$ cat config.mk
export PLATFORM = ihp-sg13g2
export DESIGN_NAME = uart_rx_flat
export DESIGN_NICKNAME = d
export VERILOG_FILES = /design/src/rtl/uart_pkg.sv /design/src/rtl/uart_rx_if.sv /design/src/rtl/uart_rx_sampler.sv /design/src/rtl/uart_rx.sv /design/src/flat_wrapper.sv
export SDC_FILE = /design/constraint.sdc
export NUM_CORES = 1
export LEC_CHECK = 0
export ABC_AREA = 1
export ABC_CLOCK_PERIOD_IN_PS = 1300
export BUFFER_PORTS_ARGS = -buffer_cell sg13g2_buf_2
export CAP_MARGIN = 20
export CORE_AREA = 20 20 155 91
export DETAILED_ROUTE_END_ITERATION = 10
export DIE_AREA = 0 0 175 111
export PLACE_DENSITY = 0.68
export REMOVE_ABC_BUFFERS = 1
export SLEW_MARGIN = 20
export SYNTH_ARGS = -nofsm -noshare
export SYNTH_HDL_FRONTEND = slang
export SYNTH_HIERARCHICAL = 1
export SYNTH_SLANG_ARGS = --single-unit
$ cat constraint.sdc
create_clock -name clk -period 1.3 [get_ports clk]
set_input_delay 0.065 -clock clk [delete_from_list [all_inputs] [get_ports clk]]
set_output_delay 0.065 -clock clk [all_outputs]
set_load 0.03 [all_outputs]
$ cat src/rtl/uart_pkg.sv
// Shared UART frame-format definitions, imported by both the receiver and transmitter cores.
package uart_pkg;

  typedef enum logic [2:0] {
    ST_IDLE,
    ST_START,
    ST_DATA,
    ST_PARITY,
    ST_STOP
  } rx_state_e;

  localparam logic [1:0] PAR_NONE = 2'b00;
  localparam logic [1:0] PAR_EVEN = 2'b01;
  localparam logic [1:0] PAR_ODD  = 2'b10;

  localparam logic [1:0] STOP_1   = 2'b00;
  localparam logic [1:0] STOP_1P5 = 2'b01;
  localparam logic [1:0] STOP_2   = 2'b10;

  // Data bits per frame: 5 + sel, giving 5..8.
  function automatic logic [3:0] dbits(input logic [1:0] sel);
    return 4'd5 + {2'b00, sel};
  endfunction

endpackage

$ cat src/rtl/uart_rx_if.sv
// Receiver-side bus: frame-format selects in, received character and status out.
interface uart_rx_if;
  logic [2:0] dbit_select_i;
  logic [1:0] sbit_select_i;
  logic [1:0] parity_select_i;
  logic [7:0] dout;
  logic       rx_done_tick;
  logic       parity_error;
  logic       frame_error;
  logic       rx_busy;

  modport master (
    input  dbit_select_i, sbit_select_i, parity_select_i,
    output dout, rx_done_tick, parity_error, frame_error, rx_busy
  );

  modport slave (
    output dbit_select_i, sbit_select_i, parity_select_i,
    input  dout, rx_done_tick, parity_error, frame_error, rx_busy
  );
endinterface

$ cat src/rtl/uart_rx_sampler.sv
// Line conditioning for the receiver: 2-FF synchronizer, plus a 3-tick majority voter
// when UART_RX_MAJORITY_EN is defined.
module uart_rx_sampler (
  input  logic clk,
  input  logic reset_n,
  input  logic s_tick,
  input  logic rx,
  output logic rx_s,
  output logic bit_s
);

  logic [1:0] sync_q;

  always_ff @(posedge clk or negedge reset_n) begin
    if (!reset_n) sync_q <= 2'b11;
    else          sync_q <= {sync_q[0], rx};
  end

  assign rx_s = sync_q[1];

`ifdef UART_RX_MAJORITY_EN
  // Window is the two previous tick samples plus the current one, so the decision
  // lands on the same tick as the single-sample build and frame timing is unchanged.
  logic [1:0] hist_q;

  always_ff @(posedge clk or negedge reset_n) begin
    if (!reset_n)    hist_q <= 2'b11;
    else if (s_tick) hist_q <= {hist_q[0], rx_s};
  end

  assign bit_s = (hist_q[1] & hist_q[0]) | (hist_q[1] & rx_s) | (hist_q[0] & rx_s);
`else
  logic unused_tick;
  assign unused_tick = s_tick;
  assign bit_s       = rx_s;
`endif

endmodule

$ cat src/rtl/uart_rx.sv
// UART receiver core: 16x oversampled, runtime-selected 5-8 data bits, parity and stop length.
// Optional build macro UART_RX_MAJORITY_EN enables 3-tick majority sampling in uart_rx_sampler.
//
// state  | meaning
// IDLE   | waiting for line high (arm), then a low level starts a frame
// START  | counting to mid start bit; confirm low or drop as false start
// DATA   | sampling data bits LSB first at each bit mid
// PARITY | sampling and checking the parity bit
// STOP   | sampling stop bit, then strobing the character out
module uart_rx
  import uart_pkg::*;
#(
  parameter int OVERSAMPLE = 16
) (
  input  logic      clk,
  input  logic      reset_n,
  input  logic      s_tick,
  input  logic      rx,
  uart_rx_if.master bus
);

  localparam int CW = $clog2(2 * OVERSAMPLE);
  localparam logic [CW-1:0] ONE       = CW'(1);
  localparam logic [CW-1:0] MID_START = CW'(OVERSAMPLE / 2 - 1);
  localparam logic [CW-1:0] BIT_END   = CW'(OVERSAMPLE - 1);

  logic            rx_s;
  logic            bit_s;
  rx_state_e       state;
  logic            armed;
  logic [CW-1:0]   s_cnt;
  logic [2:0]      n_cnt;
  logic [7:0]      shreg;
  logic [1:0]      cfg_dbit;
  logic [1:0]      cfg_sbit;
  logic [1:0]      cfg_par;
  logic            par_err_r;
  logic            frm_err_r;
  logic [7:0]      dout_q;
  logic            done_q;
  logic            par_err_q;
  logic            frm_err_q;
  logic            busy_q;

  logic [3:0]      nbits;
  logic [2:0]      n_last;
  logic            par_en;
  logic            par_exp;
  logic [CW-1:0]   stop_last;
  logic            frm_now;
  logic            unused_dbit_msb;

  uart_rx_sampler u_sampler (
    .clk     (clk),
    .reset_n (reset_n),
    .s_tick  (s_tick),
    .rx      (rx),
    .rx_s    (rx_s),
    .bit_s   (bit_s)
  );

  assign unused_dbit_msb = bus.dbit_select_i[2];

  assign nbits   = dbits(cfg_dbit);
  assign n_last  = 3'(nbits - 4'd1);
  assign par_en  = (cfg_par == PAR_EVEN) || (cfg_par == PAR_ODD);
  assign par_exp = (cfg_par == PAR_ODD) ? ~(^shreg) : (^shreg);

  always_comb begin
    stop_last = BIT_END;
    case (cfg_sbit)
      STOP_1P5: stop_last = CW'(OVERSAMPLE + OVERSAMPLE / 2 - 1);
      STOP_2:   stop_last = CW'(2 * OVERSAMPLE - 1);
      default:  stop_last = BIT_END;
    endcase
  end

  // With a one-bit stop the sample and the end of frame fall on the same tick.
  always_comb begin
    frm_now = frm_err_r;
    if (s_cnt == BIT_END) frm_now = ~bit_s;
  end

  always_ff @(posedge clk or negedge reset_n) begin
    if (!reset_n) begin
      state     <= ST_IDLE;
      armed     <= 1'b0;
      s_cnt     <= '0;
      n_cnt     <= '0;
      shreg     <= '0;
      cfg_dbit  <= '0;
      cfg_sbit  <= STOP_1;
      cfg_par   <= PAR_NONE;
      par_err_r <= 1'b0;
      frm_err_r <= 1'b0;
      dout_q    <= '0;
      done_q    <= 1'b0;
      par_err_q <= 1'b0;
      frm_err_q <= 1'b0;
      busy_q    <= 1'b0;
    end else begin
      done_q <= 1'b0;
      case (state)
        ST_IDLE: begin
          if (rx_s) begin
            armed <= 1'b1;
          end else if (armed) begin
            s_cnt     <= '0;
            shreg     <= '0;
            par_err_r <= 1'b0;
            frm_err_r <= 1'b0;
            cfg_dbit  <= bus.dbit_select_i[1:0];
            cfg_sbit  <= bus.sbit_select_i;
            cfg_par   <= bus.parity_select_i;
            busy_q    <= 1'b1;
            state     <= ST_START;
          end
        end

        ST_START: begin
          if (s_tick) begin
            if (s_cnt == MID_START) begin
              if (!bit_s) begin
                s_cnt <= '0;
                n_cnt <= '0;
                state <= ST_DATA;
              end else begin
                armed  <= 1'b0;
                busy_q <= 1'b0;
                state  <= ST_IDLE;
              end
            end else begin
              s_cnt <= s_cnt + ONE;
            end
          end
        end

        ST_DATA: begin
          if (s_tick) begin
            if (s_cnt == BIT_END) begin
              s_cnt <= '0;
              shreg <= {bit_s, shreg[7:1]};
              if (n_cnt == n_last) state <= par_en ? ST_PARITY : ST_STOP;
              else                 n_cnt <= n_cnt + 3'd1;
            end else begin
              s_cnt <= s_cnt + ONE;
            end
          end
        end

        ST_PARITY: begin
          if (s_tick) begin
            if (s_cnt == BIT_END) begin
              s_cnt     <= '0;
              par_err_r <= (bit_s != par_exp);
              state     <= ST_STOP;
            end else begin
              s_cnt <= s_cnt + ONE;
            end
          end
        end

        ST_STOP: begin
          if (s_tick) begin
            if (s_cnt == BIT_END) frm_err_r <= ~bit_s;
            if (s_cnt == stop_last) begin
              dout_q    <= shreg >> (4'd8 - nbits);
              par_err_q <= par_err_r;
              frm_err_q <= frm_now;
              done_q    <= 1'b1;
              busy_q    <= 1'b0;
              armed     <= 1'b0;
              state     <= ST_IDLE;
            end else begin
              s_cnt <= s_cnt + ONE;
            end
          end
        end

        default: begin
          busy_q <= 1'b0;
          state  <= ST_IDLE;
        end
      endcase
    end
  end

  assign bus.dout         = dout_q;
  assign bus.rx_done_tick = done_q;
  assign bus.parity_error = par_err_q;
  assign bus.frame_error  = frm_err_q;
  assign bus.rx_busy      = busy_q;

endmodule

$ cat src/flat_wrapper.sv
// flat-port wrapper written by rule: the top's interface ports become plain ports
module uart_rx_flat import uart_pkg::*;
#(
  parameter int OVERSAMPLE = 16
)
  (clk, reset_n, s_tick, rx, bus_dbit_select_i, bus_sbit_select_i, bus_parity_select_i, bus_dout, bus_rx_done_tick, bus_parity_error, bus_frame_error, bus_rx_busy);
  uart_rx_if bus_i ();
  input  logic clk;
  input  logic reset_n;
  input  logic s_tick;
  input  logic rx;
  input wire logic [$bits(bus_i.dbit_select_i)-1:0] bus_dbit_select_i;
  input wire logic [$bits(bus_i.sbit_select_i)-1:0] bus_sbit_select_i;
  input wire logic [$bits(bus_i.parity_select_i)-1:0] bus_parity_select_i;
  output wire logic [$bits(bus_i.dout)-1:0] bus_dout;
  output wire logic [$bits(bus_i.rx_done_tick)-1:0] bus_rx_done_tick;
  output wire logic [$bits(bus_i.parity_error)-1:0] bus_parity_error;
  output wire logic [$bits(bus_i.frame_error)-1:0] bus_frame_error;
  output wire logic [$bits(bus_i.rx_busy)-1:0] bus_rx_busy;
  assign bus_i.dbit_select_i = bus_dbit_select_i;
  assign bus_i.sbit_select_i = bus_sbit_select_i;
  assign bus_i.parity_select_i = bus_parity_select_i;
  assign bus_dout = bus_i.dout;
  assign bus_rx_done_tick = bus_i.rx_done_tick;
  assign bus_parity_error = bus_i.parity_error;
  assign bus_frame_error = bus_i.frame_error;
  assign bus_rx_busy = bus_i.rx_busy;
  uart_rx #(.OVERSAMPLE(OVERSAMPLE)) u_core (.clk(clk), .reset_n(reset_n), .s_tick(s_tick), .rx(rx), .bus(bus_i));
endmodule
==> flow_metrics.env, run 1 <==
export IMPL_antenna_cells=0
export IMPL_crit_type="reg2reg"
export IMPL_rr_worst_depth=9
export IMPL_cts_sinks=42
export IMPL_synth_seq_cells=42
export IMPL_final_setup_viol_count=0
export IMPL_placementRows=18
export IMPL_yosysUniqueCellTypes=26
export IMPL_crit_path_max_fanout=5
export IMPL_port_buffer_count=21
export IMPL_die_area_um2=19400
export IMPL_cp_end_kind="flip-flop"
export IMPL_wirelength_um=7710
export IMPL_worst_slew_pin_slew_ns=0.255
export IMPL_hold_viol_final=0
export IMPL_wl_per_cell_um=22.1
export IMPL_cts_made_buffers=9
export IMPL_synth_xor_area_share_pct=4.76
export IMPL_cts_buffer_depth=2
export IMPL_grt_overflow=0
export IMPL_fin_cells=349
export IMPL_placed_cells=328
export IMPL_htree_levels=3
export IMPL_hold_depth=3
export IMPL_clock_skew_ns=0.00610
export IMPL_cts_tree="done"
export IMPL_required_ns=1.41
export IMPL_drtIter0Drc=70
export IMPL_synth_comb_area_leader="simple AND/OR/NAND/NOR gates"
export IMPL_die_height_um=111
export IMPL_core_um2=9140
export IMPL_drv_fanout=0
export IMPL_clockRootBuffer="buf_4"
export IMPL_max_clock_freq_mhz=831
export IMPL_final_setup_tns_ns=0
export IMPL_layout_commonest_cell="nand2_1"
export IMPL_relSlewSlack_pct=89.8
export IMPL_grt_use_total_pct=5.59
export IMPL_p_leak_nw=290
export IMPL_netlist_area_um2=4270
export IMPL_die_w_um=175
export IMPL_drv_slew=0
export IMPL_peakVddDrop_mv=8.79
export IMPL_seq_area_frac_synth_pct=48.2
export IMPL_tapCellCount=0
export IMPL_drc=0
export IMPL_syn_avg_cell_area_um2=14.9
export IMPL_clk_latency_ns=0.23
export IMPL_vias_per_cell=5.74
export IMPL_ios=23
export IMPL_area_delta_synth_final_pct=13.6
export IMPL_fin_util_pct=53.1
export IMPL_synthFlopType="dfrbpq_1"
export IMPL_critPathLaunchType="flip-flop"
export IMPL_hold_path_class="in2reg"
export IMPL_detail_route_antenna_nets=0
export IMPL_grt_pass1_wl_um=12500
export IMPL_first_global_vias=2126
export IMPL_final_nets=356
export IMPL_grt_max_degree=9
export IMPL_dr_pass1_iters=4
export IMPL_gp_congestion=0.514
export IMPL_power_density_nw_per_um2=867
export IMPL_synthCells=287
export IMPL_start_util_pct=46.7
export IMPL_muxShareOfSynthArea_pct=3.82
export IMPL_yosys_area_share_simple_pct=27.6
export IMPL_mostFrequentLayoutCells="nand2_1 (63), dfrbpq_1 (38), inv_1 (34)"
export IMPL_drive_above_1_share_pct=18.6
export IMPL_dp_hpwl_um=6020
export IMPL_vias=2002
export IMPL_status="finished clean"
export IMPL_synth_compound_area_share_pct=9.43
export IMPL_worstPathArrival_ns=1.31
export IMPL_clk_pin_slew_ns=0.05
export IMPL_ys_warn_count=5
export IMPL_cap_violations=0
export IMPL_timing_final_crit_share_pct=92.6
export IMPL_antenna_found_initial=0
export IMPL_min_period_ns=1.20
export IMPL_total_power_w=0.00421
layout make-up:
type	count	area, um^2
Fill cell	524	4290
Sequential cell	42	2060
Multi-Input combinational cell	206	1960
Timing Repair Buffer	53	464
Inverter	33	196
Clock buffer	9	131
Clock inverter	6	32.7
report_power, final:
group / switching [W] / internal, W
registers: 0.000187 / 0.00208
clock network: 0.000308 / 0.000268
logic: 0.000831 / 0.000530
total: 0.00133 / 0.00288
per-stage QoR:
step / area (um^2) / setup WS, ns / hold slack (ns)
global placement: 4580 / 0.0531 / 0.175
floorplan: 4200 / 0.150 / 0.113
CTS: 4800 / 0.00756 / 0.00676
finish: 4850 / 0.0968 / 0.0187
detailed placement: 4580 / 0.00338 / 0.175
global route: 4850 / -0.0142 / 0.000350
kinds of logic after synthesis:
kind of cell    count (synthesis)
flops                          42
simple gates                  140
compound gates                 43
mux                             9
xor+xnor                       14
buf+inv                        39
synth_stat cells (4+ instances only):
cell | count | area, um^2
nand2_1 | 65 | 472
dfrbpq_1 | 42 | 2060
inv_1 | 28 | 152
nor2_1 | 24 | 174
o21ai_1 | 23 | 209
nand3_1 | 20 | 181
a21oi_1 | 16 | 145
xnor2_1 | 12 | 174
mux2_1 | 9 | 163
nand2_2 | 8 | 87.1
nand4_1 | 6 | 65.3
nor3_1 | 4 | 36.3
nor3_2 | 4 | 65.3
what timing repair did:
| action | 4_1_cts | 5_1_grt |
|---|---|---|
| endpoints found under the setup margin | 5 | 25 |
| setup buffers | 1 | 2 |
| gates resized for setup | 0 | 10 |
| pin swaps | 0 | 3 |
| hold buffers | 2 | 1 |
| endpoints found under the hold margin | 2 | 1 |
| gates cloned | 0 | 0 |
sequential cells by signal (all words and copies together), names as in the netlist, 2 cells and up:
| signal | count |
|---|---|
| u_core/n_cnt | 3 |
| u_core/cfg_sbit | 2 |
| u_core/bus.dout | 8 |
| u_core/cfg_dbit | 2 |
| u_core/s_cnt | 5 |
| u_core/state | 3 |
| u_core/shreg | 8 |
| u_core/u_sampler/sync_q | 2 |
| u_core/cfg_par | 2 |
worst max-delay path, cell delays in order (launching register included):
cell	delay, ns
dfrbpq_2	0.21
nand2_2	0.07
nor2b_2	0.11
inv_2	0.06
nor3_2	0.14
buf_2	0.15
nand3_1	0.14
buf_1	0.11
nand3_1	0.04
nand2_1	0.06
path summary, 6_finish.rpt:
kind	from	endpoint	slack (ns)
setup / recovery	u_core/s_cnt[0]	u_core/par_err_r	0.1
hold / removal	bus_dbit_select_i[0]	u_core/cfg_dbit[0]	0.02
setup reg to reg	u_core/s_cnt[0]	u_core/par_err_r	0.1
hold reg to reg	u_core/u_sampler/sync_q[0]	u_core/u_sampler/sync_q[1]	0.20
max in group asynchronous	reset_n	u_core/bus.dout[0]	0.80
min in group asynchronous	reset_n	u_core/n_cnt[1]	0.04
layer usage:
| metal | vias to the layer above | wire (um) | track usage [%] |
|---|---|---|---|
| Metal5 | - | 0 | 0 |
| Metal2 | 889 | 3490 | 11.5 |
| Metal1 | 1088 | - | - |
| Metal4 | 0 | 94 | 0 |
| Metal3 | 25 | 4120 | 10.9 |
No activity file was read; power rests on OpenSTA's default activity.
==> inputs of run 2 (changes only) <==
--- a/config.mk
+++ b/config.mk
@@ -9,10 +9,10 @@
 export ABC_CLOCK_PERIOD_IN_PS = 1300
 export BUFFER_PORTS_ARGS = -buffer_cell sg13g2_buf_2
 export CAP_MARGIN = 20
-export CORE_AREA = 20 20 155 91
+export CORE_AREA = 20 20 107 110
 export DETAILED_ROUTE_END_ITERATION = 10
-export DIE_AREA = 0 0 175 111
-export PLACE_DENSITY = 0.68
+export DIE_AREA = 0 0 127 130
+export PLACE_DENSITY = 0.8
 export REMOVE_ABC_BUFFERS = 1
 export SLEW_MARGIN = 20
 export SYNTH_ARGS = -nofsm -noshare
==> run 2 against run 1 <==
Against the previous run:
- die area is 15% lower
- first-iteration DRC count rose by 61%
- critical path type unchanged
- largest power group unchanged
- via count is 0.75% higher
- power shrank 2.2%
==> flow_metrics.env, run 2 (synthesized netlist as in run 1, its figures left out) <==
export IMPL_crit_path_max_fanout=8
export IMPL_detail_route_antenna_nets=0
export IMPL_drv_fanout=0
export IMPL_min_from="bus_sbit_select_i[1]"
export IMPL_r2r_end="u_core/state[0]"
export IMPL_wl_metal3_um=2750
export IMPL_final_setup_viol_count=0
export IMPL_endpoint="u_core/state[0]"
export IMPL_vias_per_cell=5.88
export IMPL_grt_max_degree=9
export IMPL_worstPathArrival_ns=1.34
export IMPL_peakVddDrop_mv=6.44
export IMPL_placementRows=23
export IMPL_min_period_ns=1.22
export IMPL_startpoint="u_core/state[2]"
export IMPL_final_nets=350
export IMPL_dr_wl_metal4_um=291
export IMPL_drive_above_1_share_pct=17.8
export IMPL_hold_viol_final=0
export IMPL_cap_violations=0
export IMPL_layout_commonest_cell="nand2_1"
export IMPL_cp_end_kind="flip-flop"
export IMPL_clockRootBuffer="buf_4"
export IMPL_dr_pass1_iters=4
export IMPL_cts_tree="done"
export IMPL_die_height_um=130
export IMPL_cts_sinks=42
export IMPL_vias=2017
export IMPL_timing_final_crit_share_pct=94.1
export IMPL_setup_ws_ns=0.0769
export IMPL_antenna_cells=0
export IMPL_rr_worst_depth=10
export IMPL_total_power_w=0.00412
export IMPL_htree_levels=3
export IMPL_status="finished clean"
export IMPL_start_util_pct=56.9
export IMPL_port_buffer_count=21
export IMPL_pre_cts_ws_ns=-0.0376
export IMPL_mostFrequentLayoutCells="nand2_1 (63), dfrbpq_1 (39), inv_1 (34)"
export IMPL_power_density_nw_per_um2=856
export IMPL_clk_latency_ns=0.23
export IMPL_p_leak_nw=191
export IMPL_first_global_vias=1964
export IMPL_cts_made_buffers=9
export IMPL_grt_overflow=0
export IMPL_r2r_slack_ns=0.08
export IMPL_highest_layer="Metal4"
export IMPL_critPathLaunchType="flip-flop"
export IMPL_fillers=392
export IMPL_crit_type="reg2reg"
export IMPL_antenna_found_initial=0
export IMPL_tapCellCount=0
export IMPL_ios=23
export IMPL_hold_path_class="in2reg"
export IMPL_clock_skew_ns=0.00639
export IMPL_wl_per_cell_um=19.5
export IMPL_die_area_um2=16500
export IMPL_final_setup_tns_ns=0
export IMPL_gp_congestion=0.482
export IMPL_metal2Wirelength_um=3640
export IMPL_drv_slew=0
export IMPL_clk_pin_slew_ns=0.05
export IMPL_worst_slew_pin_slew_ns=0.239
export IMPL_relSlewSlack_pct=90.5
export IMPL_dp_hpwl_um=5150
export IMPL_drc=0
export IMPL_wirelength_um=6680
export IMPL_die_w_um=127
export IMPL_r2r_start="u_core/state[2]"
export IMPL_grt_pass1_wl_um=11200
export IMPL_rsz0062_at_grt="true"
export IMPL_area_delta_synth_final_pct=12.6
export IMPL_required_ns=1.42
export IMPL_max_clock_freq_mhz=818
export IMPL_drtIter0Drc=113
export IMPL_grt_use_total_pct=5.86
export IMPL_cts_buffer_depth=2
export IMPL_core_um2=7510
[run 2: through the flow]
step / std cells / utilization (%) / hold WS, ns / area [um^2]
global placement: 323 / 60.8 / 0.176 / 4570
detailed placement: 323 / 60.8 / 0.177 / 4570
floorplan: 281 / - / 0.113 / 4200
CTS: 341 / 63.6 / 0.00489 / 4780
global route: 343 / 64.0 / 0.00682 / 4810
finish: 343 / 64.0 / 0.0195 / 4810
[run 2: repair_timing]
item,CTS,global route
resized for setup,0,5
hold buffers,2,0
hold endpoints to repair,2,0
setup endpoints to repair,8,16
setup buffers,1,2
pin swaps,0,1
[run 2: layer usage]
metal | vias to the layer above | global-route usage, %
Metal5 | - | 0
Metal3 | 59 | 8.94
Metal2 | 886 | 15.2
Metal1 | 1072 | -
Metal4 | 0 | 0
[run 2: area by class of cell]
cell class,instances,area [um^2],area share (%)
Clock buffer,9,131,2.72
Clock inverter,6,32.7,0.679
Timing Repair Buffer,47,430,8.94
Inverter,33,196,4.08
Multi-Input combinational cell,206,1960,40.7
Sequential cell,42,2060,42.9
[run 2: worst max-delay path, cell delays in order, from the launching register on]
cell and delay [ns]:
dfrbpq_2 0.26, inv_4 0.05, nor3_2 0.14, nor2_1 0.10, nor2_1 0.09, nor2_1 0.08
nor2_1 0.11, nor2_1 0.13, nand2_2 0.06, nand2_1 0.06, nand2_1 0.03
[run 2: worst min path at each step]
stage,to,slack (ns),depth (start not counted)
6_report,u_core/cfg_sbit[1],0.02,3
5_1_grt,u_core/cfg_dbit[0],0.007,3
4_1_cts,u_core/cfg_sbit[1],0.005,3
3_5_place_dp,u_core/u_sampler/sync_q[0],0.18,2
3_3_place_gp,u_core/u_sampler/sync_q[0],0.18,2
2_1_floorplan,u_core/u_sampler/sync_q[0],0.11,1
[run 2: power by group]
| group | internal, W | switching (W) |
|---|---|---|
| registers | 0.00208 | 0.000187 |
| clock network | 0.000268 | 0.000293 |
| logic | 0.000505 | 0.000782 |
| total | 0.00286 | 0.00126 |
==> inputs of run 3 (changes only) <==
--- a/config.mk
+++ b/config.mk
@@ -13,6 +13,7 @@
 export DETAILED_ROUTE_END_ITERATION = 10
 export DIE_AREA = 0 0 127 130
 export PLACE_DENSITY = 0.8
+export RECOVER_POWER = 50
 export REMOVE_ABC_BUFFERS = 1
 export SLEW_MARGIN = 20
 export SYNTH_ARGS = -nofsm -noshare
==> run 3 against run 2 <==
Against the previous run:
- power fell by 0.14%
- design area fell by 0.42%
- sequential power barely moved
- combinational power barely moved
- sequential cell count did not move
- non-clock buffer count did not move
- die area did not move
- hold slack barely moved
- largest power group unchanged
==> flow_metrics.env, run 3 (synthesized netlist as in run 1, its figures left out) <==
export IMPL_status="finished clean"
export IMPL_start_util_pct=56.9
export IMPL_grt_max_degree=9
export IMPL_crit_family="simple AND/OR/NAND/NOR gates"
export IMPL_gp_congestion=0.482
export IMPL_peakVddDrop_mv=6.45
export IMPL_min_from="bus_sbit_select_i[1]"
export IMPL_dp_hpwl_um=5150
export IMPL_path_common_cell="nor2_1"
export IMPL_cts_sinks=42
export IMPL_hold_viol_final=0
export IMPL_r2r_slack_ns=0.08
export IMPL_cp_end_kind="flip-flop"
export IMPL_placementRows=23
export IMPL_r2r_end="u_core/state[0]"
export IMPL_required_ns=1.42
export IMPL_drv_fanout=0
export IMPL_worst_path_buf_inv=1
export IMPL_die_area_um2=16500
export IMPL_combPwrFrac_pct=31.2
export IMPL_swShare_pct=30.6
export IMPL_p_clk_share_pct=13.7
export IMPL_crit_path_max_fanout=8
export IMPL_tapCellCount=0
export IMPL_vias=2019
export IMPL_cpMaxStageDelayCell="dfrbpq_2"
export IMPL_wirelength_um=6670
export IMPL_final_nets=350
export IMPL_die_height_um=130
export IMPL_min_period_ns=1.22
export IMPL_dr_pass1_iters=4
export IMPL_p_leak_nw=191
export IMPL_cap_violations=0
export IMPL_drive_above_1_share_pct=16.9
export IMPL_antenna_cells=0
export IMPL_switching_power_w=0.00126
export IMPL_max_clock_freq_mhz=821
export IMPL_drc=0
export IMPL_die_w_um=127
export IMPL_clock_skew_ns=0.00669
export IMPL_rsz0062_at_grt="true"
export IMPL_antenna_found_initial=0
export IMPL_drtIter0Drc=101
export IMPL_grt_pass1_wl_um=11200
export IMPL_critPathLaunchType="flip-flop"
export IMPL_crit_type="reg2reg"
export IMPL_pre_cts_ws_ns=-0.0376
export IMPL_worst_slew_pin_slew_ns=0.240
export IMPL_power_density_nw_per_um2=859
export IMPL_grt_overflow=0
export IMPL_htree_levels=3
export IMPL_area_delta_synth_final_pct=12.1
export IMPL_port_buffer_count=21
export IMPL_internal_power_w=0.00285
export IMPL_worst_path_largest_cell_delay_ns=0.26
export IMPL_seq_power_share_pct=55.2
export IMPL_worstPathArrival_ns=1.33
export IMPL_timing_final_crit_share_pct=93.7
export IMPL_wl_per_cell_um=19.5
export IMPL_holdPathEnd="u_core/cfg_sbit[1]"
export IMPL_detail_route_antenna_nets=0
export IMPL_setup_ws_ns=0.0814
export IMPL_cts_made_buffers=9
export IMPL_layout_commonest_cell="nand2_1"
export IMPL_cp_cell_sequence="inv_4, nor3_2, nor2_1, nor2_1, nor2_1, nor2_1, nor2_1, nand2_2, nand2_1, nand2_1"
export IMPL_cts_buffer_depth=2
export IMPL_fin_util_pct=63.7
export IMPL_vias_per_cell=5.89
export IMPL_drv_slew=0
export IMPL_hold_depth=3
export IMPL_ios=23
export IMPL_grt_use_total_pct=5.86
export IMPL_mostFrequentLayoutCells="nand2_1 (63), dfrbpq_1 (39), inv_1 (34)"
export IMPL_hold_path_class="in2reg"
export IMPL_clockRootBuffer="buf_4"
export IMPL_rr_worst_depth=10
export IMPL_clk_latency_ns=0.23
export IMPL_core_um2=7510
export IMPL_clk_pin_slew_ns=0.05
export IMPL_final_setup_viol_count=0
export IMPL_first_global_vias=1964
export IMPL_r2r_start="u_core/state[2]"
export IMPL_cts_tree="done"
export IMPL_relSlewSlack_pct=90.4
## run 3: timing repair
action | CTS | global route
hold buffers | 2 | 0
cloned | 0 | 0
pin swaps | 0 | 1
hold endpoints to repair | 2 | 0
gates resized for setup | 0 | 5
endpoints found under the setup margin | 8 | 16
setup buffers | 1 | 2
## run 3: power by group through the flow
stage | combinational [W] | sequential, W | clock (W)
6_report | 0.00128 | 0.00227 | 0.000562
5_1_grt | 0.00145 | 0.00230 | 0.000626
4_1_cts | 0.00128 | 0.00226 | 0.000582
3_5_place_dp | 0.00126 | 0.00228 | 0
3_3_place_gp | 0.00123 | 0.00227 | 0
2_1_floorplan | 0.000907 | 0.00228 | 0
## run 3: stage by stage
step	area, um^2	cells	total power (W)	setup TNS, ns	hold WS, ns
global route	4790	343	0.00437	-0.00687	0.00682
global placement	4570	323	0.00350	0	0.176
CTS	4780	341	0.00412	0	0.00489
finish	4790	343	0.00411	0	0.0191
floorplan	4200	281	0.00319	0	0.113
detailed placement	4570	323	0.00354	-0.132	0.177
## run 3: worst max path at each step
stage               startpoint               to  slack, ns  cells past startpoint
5_1_grt        u_core/s_cnt[0]  u_core/state[0]     -0.005                      8
3_5_place_dp   u_core/s_cnt[0]  u_core/shreg[5]      -0.04                      8
3_3_place_gp   u_core/s_cnt[0]  u_core/shreg[0]       0.05                      8
4_1_cts        u_core/state[2]  u_core/state[0]       0.04                     10
6_report       u_core/state[2]  u_core/state[0]       0.08                     10
2_1_floorplan  u_core/s_cnt[0]  u_core/shreg[0]       0.15                      8
## run 3: area by class of cell
| type | count | area, um^2 |
|---|---|---|
| timing repair buffer | 47 | 410 |
| clock inverter | 6 | 32.7 |
| sequential | 42 | 2060 |
| fill | 395 | 2720 |
| clock buffer | 9 | 131 |
| inverter | 33 | 196 |
| multi-input combinational | 206 | 1960 |
## run 3: metal layers
metal   GRT usage [%]  up-vias  wire length, um
Metal4              0        2              305
Metal3           8.94       63             2740
Metal1              -     1071                -
Metal5              0        -                5
Metal2           15.2      883             3620
## run 3: worst register-to-register path: cells and delay by family, from the launching register on
family / cells / stage delay, ns
buffers and inverters: 1 / 0.05
flip-flops: 1 / 0.26
AND/OR/NAND/NOR: 9 / 0.80
